--- src/rtl/vga_sync_generator.sv ---
// VGA timing source: pixel-rate divider, scan counters and registered sync/blank status.
// Status outputs are computed from the next counter values so they line up with pix_x/pix_y.
module vga_sync_generator #(
    parameter int H_DISPLAY = 640,
    parameter int H_FRONT   = 16,
    parameter int H_SYNC    = 96,
    parameter int H_BACK    = 48,
    parameter int V_DISPLAY = 480,
    parameter int V_FRONT   = 10,
    parameter int V_SYNC    = 2,
    parameter int V_BACK    = 33,
    parameter int CLK_DIV   = 4
) (
    input  logic       CLK,
    input  logic       RST_N,
    output logic [9:0] pix_x,
    output logic [9:0] pix_y,
    output logic       hsync,
    output logic       vsync,
    output logic       video_on,
    output logic       p_tick,
    output logic       frame_start
);

    localparam int H_TOTAL = H_DISPLAY + H_FRONT + H_SYNC + H_BACK;
    localparam int V_TOTAL = V_DISPLAY + V_FRONT + V_SYNC + V_BACK;
    localparam int DW      = (CLK_DIV > 1) ? $clog2(CLK_DIV) : 1;

    localparam logic [DW-1:0] D_LAST   = DW'(CLK_DIV - 1);
    localparam logic [9:0]    H_LAST   = 10'(H_TOTAL - 1);
    localparam logic [9:0]    V_LAST   = 10'(V_TOTAL - 1);
    localparam logic [9:0]    H_VIS    = 10'(H_DISPLAY);
    localparam logic [9:0]    V_VIS    = 10'(V_DISPLAY);
    localparam logic [9:0]    HS_FIRST = 10'(H_DISPLAY + H_FRONT);
    localparam logic [9:0]    HS_LAST  = 10'(H_DISPLAY + H_FRONT + H_SYNC - 1);
    localparam logic [9:0]    VS_FIRST = 10'(V_DISPLAY + V_FRONT);
    localparam logic [9:0]    VS_LAST  = 10'(V_DISPLAY + V_FRONT + V_SYNC - 1);

    logic [DW-1:0] d;
    logic [9:0]    h_next;
    logic [9:0]    v_next;
    logic          h_wrap;
    logic          v_wrap;
    logic          hsync_next;
    logic          vsync_next;
    logic          video_next;

    always_ff @(posedge CLK or negedge RST_N) begin
        if (!RST_N) begin
            d <= '0;
        end else if (d == D_LAST) begin
            d <= '0;
        end else begin
            d <= d + DW'(1);
        end
    end

    // Decoded from the divider register only; with CLK_DIV = 1 this is tied high.
    assign p_tick = (d == D_LAST);

    assign h_wrap = (pix_x == H_LAST);
    assign v_wrap = (pix_y == V_LAST);

    always_comb begin
        h_next = pix_x + 10'd1;
        v_next = pix_y;
        if (h_wrap) begin
            h_next = '0;
            v_next = v_wrap ? '0 : pix_y + 10'd1;
        end
    end

    always_comb begin
        hsync_next = !((h_next >= HS_FIRST) && (h_next <= HS_LAST));
        vsync_next = !((v_next >= VS_FIRST) && (v_next <= VS_LAST));
        video_next = (h_next < H_VIS) && (v_next < V_VIS);
    end

    // Reset parks the scan at the last coordinate so the first tick loads (0,0).
    always_ff @(posedge CLK or negedge RST_N) begin
        if (!RST_N) begin
            pix_x       <= H_LAST;
            pix_y       <= V_LAST;
            hsync       <= 1'b1;
            vsync       <= 1'b1;
            video_on    <= 1'b0;
            frame_start <= 1'b0;
        end else begin
            frame_start <= p_tick && h_wrap && v_wrap;
            if (p_tick) begin
                pix_x    <= h_next;
                pix_y    <= v_next;
                hsync    <= hsync_next;
                vsync    <= vsync_next;
                video_on <= video_next;
            end
        end
    end

endmodule

--- config.mk ---
export PLATFORM = asap7
export DESIGN_NAME = vga_sync_generator
export DESIGN_NICKNAME = d
export VERILOG_FILES = /design/src/rtl/vga_sync_generator.sv
export SDC_FILE = /design/constraint.sdc
export NUM_CORES = 1
export LEC_CHECK = 0
export BUFFER_PORTS_ARGS = -buffer_cell BUFx2_ASAP7_75t_R
export CORE_ASPECT_RATIO = 1.1
export CORE_UTILIZATION = 50
export CORNER = WC
export CTS_CLUSTER_SIZE = 30
export DETAILED_ROUTE_END_ITERATION = 12
export MAX_ROUTING_LAYER = M5
export PLACE_DENSITY = 0.81
export SYNTH_ARGS = -nofsm -noshare
export SYNTH_HDL_FRONTEND = slang
export SYNTH_SLANG_ARGS = --single-unit
export TNS_END_PERCENT = 1
--- constraint.sdc ---
# times in ps, capacitances in fF
create_clock -name CLK -period 695 [get_ports CLK]
set_input_delay 104.25 -clock CLK [delete_from_list [all_inputs] [get_ports CLK]]
set_output_delay 104.25 -clock CLK [all_outputs]
set_load 3 [all_outputs]
==> impl_metrics.ini, run 1 <==
[synth]
most_area_consuming_cells_after_synthesis = DFFASRHQNx1 44%, XNOR2x2 7.9%, OAI21x1 5.2%
post_synth_xor_area_fraction_pct = 9.42
postSynthAreaPerCell_um2 = 0.143
postSynth.asyncResetShare_pct = 100
yosysSeqAreaShare_pct = 44.2
yosys.area_share.adder_pct = 0
postSynthRegisterBits = 26
yosys_warnings = 1
yosysUniqueCellTypes = 28
synthesis.instances = 156
synth_largest_area_cell = DFFASRHQNx1
compound_gate_portion_of_the_synthesized_area_pct = 15.4
synth_comb_area_leader = simple AND/OR/NAND/NOR gates
yosys.area_share.simple_pct = 22.7
netlist_area_um2 = 22.3
synth_top_area_share_pct = 44.2
most_used_dff_post_synth = DFFASRHQNx1

[timing]
maxClockFrequency_mhz = 1640
rsz_0062_raised_after_global_routing = false
maxSlewViolCount = 0
finalCritPeriodShare_pct = 87.8
hold_viol = 0
setup-tns-final_ps = 0
slew_headroom_pct = 37.1
worst_slack_ps = 84.5
report.final.setup_viol = 0
finalClockSkew_ps = 9.72
tightestPinTransition_ps = 201
timing.final.crit_period_ps = 610

[routing]
routed-via-count = 1494
initialDrtViolationCount = 61
detail_route.drc_violations = 0
drt-m2-wl_um = 137
detail_route.wl_per_cell_um = 1.48
postRouteWirelength_um = 374
dr_wl_m4_um = 27
postRouteAntennaNets = 0
m3RoutedLength_um = 190
dr.pass1.iters = 2
vias_per_cell = 5.91

[global_routing]
grt.overflow.total = 0
gr-usage-all-layers_pct = 8.70
first_global_vias = 1380
grt_first_pass_wirelength_um = 634
grt_max_degree = 27

[cts]
clk_latency_ps = 77
post_cts.repair.setup_buffers = 0
cts_resized = 0
htree_num_levels = 1
cts.hold.buffers_added = 0
cts_buffers = 3
cts_root_buf = BUFx2
worst_setup_hold_path_clk_slew_ps = 71
tritoncts_clock_tree = built
numClockSinks = 26
clock_tree.buffer_depth = 2

[floorplan]
die_x_um = 8.37
core_um2 = 42.6
initial_utilization_pct = 52.3
dieArea_um2 = 75.3
design.portCount = 27
placementRows = 25
die_height_um = 9.00

[critical_path]
timing.critical_path.arrival_ps = 663
slowest_stage = OR5x1
cp_slowest_stage_delay_ps = 150
worst_path_bufs_invs = 0
r2r-end = pix_y[7]$_DFFE_PN0P_
timing.critical_path.mode_cell = OR5x1
cpLargestDelayFamily = simple AND/OR/NAND/NOR gates
path_cells = OR5x1 -> OR5x1 -> OR2x2 -> OR4x1 -> XNOR2x2
crit_fanout = 14
critical_path.reg2reg.startpoint = pix_x[4]$_DFFE_PN1P_
worst_r2r_path_depth = 5
worstSetupPathType = reg2reg
cp.required_ps = 748
timing.critical_path.from_type = flip-flop
regToRegSetupSlack_ps = 85
endpoint_type_of_the_worst_setup_path = flip-flop

[cells_and_area]
final_layout_size_suffix_gt1_share_pct = 29.6
syn2layout_area_growth_pct = 18.2
design.final.nets = 206
layout.cells.most_common_list = 29 x BUFx2, 26 x INVx1, 26 x DFFASRHQNx1, 26 x TIEHIx1, 12 x OR3x1
final_cell_area_um2 = 26.4
final-instance-count-excl-fill = 253
insertedDiodeCount = 0
mostFrequentLayoutCell = BUFx2

[pwr]
p_leak_nw = 304
post-layout-total-power_w = 0.0000376
power.ir.vdd_worst_uv = 560
power_density_mw_per_mm2 = 1430

[placement]
dp_hpwl_um = 290
post-place-cells = 249
place_ws_ps = 93.5
dpl-instance-area_um2 = 26.1
port_buffer_cells = 26
place_congestion = 0.544

[outcome]
run_status = complete, no violations

[flow_run]
max_cap_viol_count = 0

[hold_path]
worst_hold_path_type = in2async
worst max path at each step:
| stage | startpoint | cells after the start | endpoint |
|---|---|---|---|
| floorplan | pix_x[4]$_DFFE_PN1P_ | 7 | vsync$_DFFE_PN1P_ |
| global placement | pix_x[4]$_DFFE_PN1P_ | 5 | pix_y[4]$_DFFE_PN0P_ |
| detailed placement | pix_x[4]$_DFFE_PN1P_ | 5 | pix_y[4]$_DFFE_PN0P_ |
| CTS | pix_x[4]$_DFFE_PN1P_ | 5 | pix_y[4]$_DFFE_PN0P_ |
| global route | pix_x[4]$_DFFE_PN1P_ | 5 | pix_y[4]$_DFFE_PN0P_ |
| finish | pix_x[4]$_DFFE_PN1P_ | 5 | pix_y[7]$_DFFE_PN0P_ |
Yosys cell counts, drive strengths merged, types with 2 or more instances:
cell type,instances
DFFASRHQN,26
INV,26
OR3,12
XNOR2,12
OAI21,10
BUF,8
OR5,7
AND2,6
AO21,6
OR2,6
OR4,6
AOI21,5
NAND2,5
NOR2,4
OA21,4
AND4,3
NOR3,2
flip-flops by register name, summed over array words and instances (netlist names):
signal       count
pix_x           10
frame_start      1
hsync            1
pix_y           10
vsync            1
video_on         1
d                2
layer usage:
layer	GRT usage [%]	vias to the layer above	part of all wire (%)
M1	-	591	-
M2	14.7	806	37
M3	13.5	78	51
M4	1.63	19	7.2
M5	2.72	0	4.8
M6	-	0	0
M7	-	-	0
report_power, final:
part | internal (W) | switching, W
Combinational | 0.0000000621 | 0.00000145
Sequential | 0.0000212 | 0
Clock | 0.00000404 | 0.0000106
Total | 0.0000253 | 0.0000120
layout make-up:
type	instances	area, um^2
Clock buffer	3	0.219
Clock inverter	1	0.0729
Fill cell	231	16.3
Inverter	26	1.14
Multi-Input combinational cell	95	10.6
Sequential cell	26	9.86
Tap cell	50	1.46
Tie cell	26	1.14
Timing Repair Buffer	26	1.90
kinds of logic (layout without fill, tap and decap cells):
family / after synthesis / after routing
buffers and inverters: 34 / 56
other: 1 / 26
AOI/OAI and AO/OA: 30 / 30
DFF: 26 / 26
and+or+nand+nor: 52 / 52
xor gates and xnor gates: 13 / 13
worst register-to-register path, stage by stage (launching register included):
cell,delay [ps]
DFFASRHQNx1,131
OR5x1,122
OR5x1,150
OR2x2,78
OR4x1,63
XNOR2x2,45
per-stage QoR:
step	utilization (%)	hold slack [ps]
after detailed placement	61.1	89.7
final	61.8	48.8
after global routing	61.8	47.6
after floorplan	-	61.4
after CTS	61.8	50.7
after global placement	61.1	85.9
No activity file was read; power rests on OpenSTA's default activity.
==> run 2: changes to the inputs <==
- CORE_UTILIZATION: 50 -> 45
- PLACE_DENSITY: 0.81 -> 0.75
==> impl_metrics.ini, run 2 (synthesis gave the netlist of run 1 again) <==
[outcome]
run_status = complete, no violations

[routing]
m3RoutedLength_um = 193
initialDrtViolationCount = 60
detail_route.drc_violations = 0
postRouteAntennaNets = 0
postRouteWirelength_um = 383
dr.pass1.iters = 2
routed-via-count = 1541
vias_per_cell = 6.00
drt-m2-wl_um = 149
detail_route.wl_per_cell_um = 1.49
dr_wl_m4_um = 24

[placement]
port_buffer_cells = 26
place_congestion = 0.522
place_ws_ps = 90.9
dp_hpwl_um = 293
post-place-cells = 253

[global_routing]
grt.overflow.total = 0
grt_first_pass_wirelength_um = 633
gr-usage-all-layers_pct = 7.82
grt_max_degree = 27
first_global_vias = 1429

[floorplan]
core_um2 = 48.4
die_height_um = 9.38
initial_utilization_pct = 46.0
dieArea_um2 = 81.7
design.portCount = 27
placementRows = 27
die_x_um = 8.71

[cells_and_area]
fillcell_total = 286
mostFrequentLayoutCell = BUFx2
insertedDiodeCount = 0
largestRegisters = pix_x x10, pix_y x10, d x2
design.final.nets = 206
layout.cells.most_common_list = 29 x BUFx2, 26 x INVx1, 26 x DFFASRHQNx1, 26 x TIEHIx1, 12 x OR3x1
final_layout_size_suffix_gt1_share_pct = 29.6
syn2layout_area_growth_pct = 19.2
final-instance-count-excl-fill = 257

[cts]
worst_setup_hold_path_clk_slew_ps = 66
cts_buffers = 3
post_cts.repair.setup_buffers = 0
cts_resized = 0
htree_num_levels = 1
clk_latency_ps = 75
numClockSinks = 26
clock_tree.buffer_depth = 2
cts_root_buf = BUFx2
tritoncts_clock_tree = built
cts.hold.buffers_added = 0

[timing]
maxClockFrequency_mhz = 1620
timing.final.crit_period_ps = 617
worst_slack_ps = 78.3
rsz_0062_raised_after_global_routing = false
finalCritPeriodShare_pct = 88.7
hold_viol = 0
slew_headroom_pct = 36.2
setup-tns-final_ps = 0
tightestPinTransition_ps = 204
finalClockSkew_ps = 8.31
report.final.setup_viol = 0
maxSlewViolCount = 0

[critical_path]
worstSetupPathType = reg2reg
timing.critical_path.from_type = flip-flop
crit_fanout = 14
timing.critical_path.arrival_ps = 666
cp.required_ps = 744
endpoint_type_of_the_worst_setup_path = flip-flop

[pwr]
p_leak_nw = 307
power.ir.vdd_worst_uv = 514
power_density_mw_per_mm2 = 1510

[flow_run]
max_cap_viol_count = 0

[hold_path]
worst_hold_path_type = in2async
-- run 2: cell count changes in the layout (fill, tap and decap cells not counted), sizes merged --
cell,change
INV,-1
BUF,+1
-- run 2: per-layer routing --
layer	part of all wire, %	global-route usage, %
M3	50	11.7
M7	0	-
M4	6.3	1.21
M6	0	-
M2	39	13.8
M5	3.9	2.54
-- run 2: critical path: stages (launching register included) --
cell	delay (ps)
DFFASRHQNx1	131
OR5x1	122
OR5x1	148
OR2x2	75
OR4x1	64
XNOR2x2	46
-- run 2: power breakdown --
group	leakage (nW)	switching (W)	internal (W)
clock network	6.13	0.00000998	0.00000729
logic	246	0.00000144	0.0000000621
registers	54.6	0	0.0000212
total	307	0.0000114	0.0000285
-- run 2: final timing paths --
check                                      from                    to  slack (ps)  cells after the start
max reg2reg                pix_x[4]$_DFFE_PN1P_  pix_y[7]$_DFFE_PN0P_          78                      5
min                                       RST_N  pix_x[7]$_DFFE_PN0P_          50                      1
min reg2reg                      d[0]$_DFF_PN0_        d[0]$_DFF_PN0_          83                      0
max                        pix_x[4]$_DFFE_PN1P_  pix_y[7]$_DFFE_PN0P_          78                      5
max in group asynchronous                 RST_N  pix_x[2]$_DFFE_PN1P_         542                      1
min in group CLK                 d[0]$_DFF_PN0_        d[0]$_DFF_PN0_          83                      0
-- run 2: layout make-up --
class                   instances  area [um^2]  area share [%]
multi-input cells              95         10.6            39.8
flip-flops and latches         26         9.86            37.1
tie cells                      26         1.14            4.28
well taps                      54         1.57            5.92
clock buffers                   4        0.394            1.48
inverters                      26         1.14            4.28
repair buffers                 26         1.90            7.13
-- run 2: through the flow --
stage	util, %	instance area, um^2	total power (W)	hold WS (ps)
2_1_floorplan	-	23.4	0.0000228	61.4
3_3_place_gp	54.1	26.2	0.0000237	87.2
3_5_place_dp	54.1	26.2	0.0000237	87.2
4_1_cts	54.9	26.6	0.0000408	51.6
5_1_grt	54.9	26.6	0.0000417	51.5
6_report	54.9	26.6	0.0000403	50.2
==> run 3: changes to the inputs <==
- REMOVE_ABC_BUFFERS: default -> 1
- clock period: 695 -> 670 ps (I/O delays scaled with it)
==> impl_metrics.ini, run 3 (synthesis gave the netlist of run 1 again) <==
[outcome]
run_status = complete, no violations

[pwr]
internal_power_w = 0.0000257
sw_frac_of_total_pct = 31.3
power.ir.vdd_worst_uv = 498
p_leak_nw = 305
power.clock.fraction_pct = 37.0
power_density_mw_per_mm2 = 1430
p_comb_share_pct = 4.8
p_seq_share_pct = 58.2
power.switching_w = 0.0000118

[global_routing]
grt_max_degree = 27
grt.overflow.total = 0
grt_first_pass_wirelength_um = 654
gr-usage-all-layers_pct = 7.97
first_global_vias = 1427

[cts]
htree_num_levels = 1
clk_latency_ps = 74
tritoncts_clock_tree = built
post_cts.repair.setup_buffers = 0
clock_tree.buffer_depth = 2
cts_root_buf = BUFx2
cts_buffers = 3
numClockSinks = 26
cts_resized = 0
worst_setup_hold_path_clk_slew_ps = 66
cts.hold.buffers_added = 0

[timing]
tightestPinTransition_ps = 204
fin_worst_hold_slack_ps = 49.0
rsz_0062_raised_after_global_routing = false
slew_headroom_pct = 36.4
maxClockFrequency_mhz = 1770
finalCritPeriodShare_pct = 84.6
setup-tns-final_ps = 0
maxSlewViolCount = 0
hold_viol = 0
report.final.setup_viol = 0
timing.final.crit_period_ps = 567
finalClockSkew_ps = 7.11

[placement]
place_congestion = 0.517
port_buffer_cells = 26
dp_hpwl_um = 294

[cells_and_area]
final_core_utilization_pct = 54.7
mostFrequentLayoutCell = BUFx2
layout.cells.most_common_list = 30 x BUFx2, 26 x INVx1, 26 x DFFASRHQNx1, 26 x TIEHIx1, 12 x OR3x1
syn2layout_area_growth_pct = 18.8
insertedDiodeCount = 0
largestRegisters = pix_x x10, pix_y x10, d x2
design.final.nets = 207
final_layout_size_suffix_gt1_share_pct = 29.6
fillcell_total = 298

[critical_path]
critical_path.reg2reg.startpoint = pix_x[4]$_DFFE_PN1P_
cp-startpoint = pix_x[4]$_DFFE_PN1P_
setup.worst_path.end = pix_y[7]$_DFFE_PN0P_
regToRegSetupSlack_ps = 103
r2r-end = pix_y[7]$_DFFE_PN0P_
timing.critical_path.from_type = flip-flop
cp.required_ps = 721
worstSetupPathType = reg2reg
timing.critical_path.arrival_ps = 617
endpoint_type_of_the_worst_setup_path = flip-flop
worst_r2r_path_depth = 5
crit_fanout = 14

[routing]
postRouteAntennaNets = 0
routed-via-count = 1540
postRouteWirelength_um = 388
initialDrtViolationCount = 25
dr.pass1.iters = 3
detail_route.wl_per_cell_um = 1.51
vias_per_cell = 5.99
detail_route.drc_violations = 0

[floorplan]
placementRows = 27
design.portCount = 27
die_height_um = 9.38
dieArea_um2 = 81.7
initial_utilization_pct = 46.0
die_x_um = 8.71
core_um2 = 48.4

[flow_run]
max_cap_viol_count = 0

[hold_path]
worst_hold_path_type = in2async
==> run 3: power by group through the flow <==
stage          Combinational (W)  Sequential, W  Clock (W)
3_5_place_dp          0.00000179      0.0000228          0
2_1_floorplan        0.000000869      0.0000228          0
4_1_cts               0.00000180      0.0000220  0.0000145
3_3_place_gp          0.00000178      0.0000228          0
5_1_grt               0.00000199      0.0000220  0.0000154
6_report              0.00000181      0.0000220  0.0000140
==> run 3: per-stage QoR <==
stage          total power [W]  setup slack, ps  std cells  area (um^2)
3_5_place_dp         0.0000246              115        254         26.3
5_1_grt              0.0000394             85.4        257         26.5
6_report             0.0000378              103        257         26.5
4_1_cts              0.0000383              105        257         26.5
2_1_floorplan        0.0000237             95.9        173         22.7
3_3_place_gp         0.0000246              120        254         26.3
==> run 3: per-layer routing <==
layer	global-route usage, %	wire length [um]	up-vias
M2	14.1	162	869
M6	-	0	0
M1	-	-	592
M5	2.38	16	0
M7	-	0	-
M4	1.06	15	20
M3	12.2	193	59
==> run 3: critical path: stages, from the launching register on <==
cell         delay (ps)
DFFASRHQNx1         132
OR5x1                85
OR5x1               139
OR2x2                76
OR4x1                63
XNOR2x2              45
==> run 3: area by class of cell <==
| type | count | area [um^2] | share of cell area (%) |
|---|---|---|---|
| Multi-Input combinational cell | 95 | 10.6 | 40.0 |
| Tap cell | 54 | 1.57 | 5.95 |
| Inverter | 26 | 1.14 | 4.30 |
| Timing Repair Buffer | 27 | 1.97 | 7.43 |
| Sequential cell | 26 | 9.86 | 37.2 |
| Tie cell | 26 | 1.14 | 4.30 |
| Clock buffer | 3 | 0.219 | 0.826 |
==> run 3: how the worst min path moves through the flow <==
stage	end	slack (ps)
2_1_floorplan	hsync$_DFFE_PN1P_	58
3_3_place_gp	d[0]$_DFF_PN0_	86
3_5_place_dp	d[0]$_DFF_PN0_	86
4_1_cts	pix_y[1]$_DFFE_PN0P_	51
5_1_grt	pix_y[1]$_DFFE_PN0P_	50
6_report	frame_start$_DFF_PN0_	49
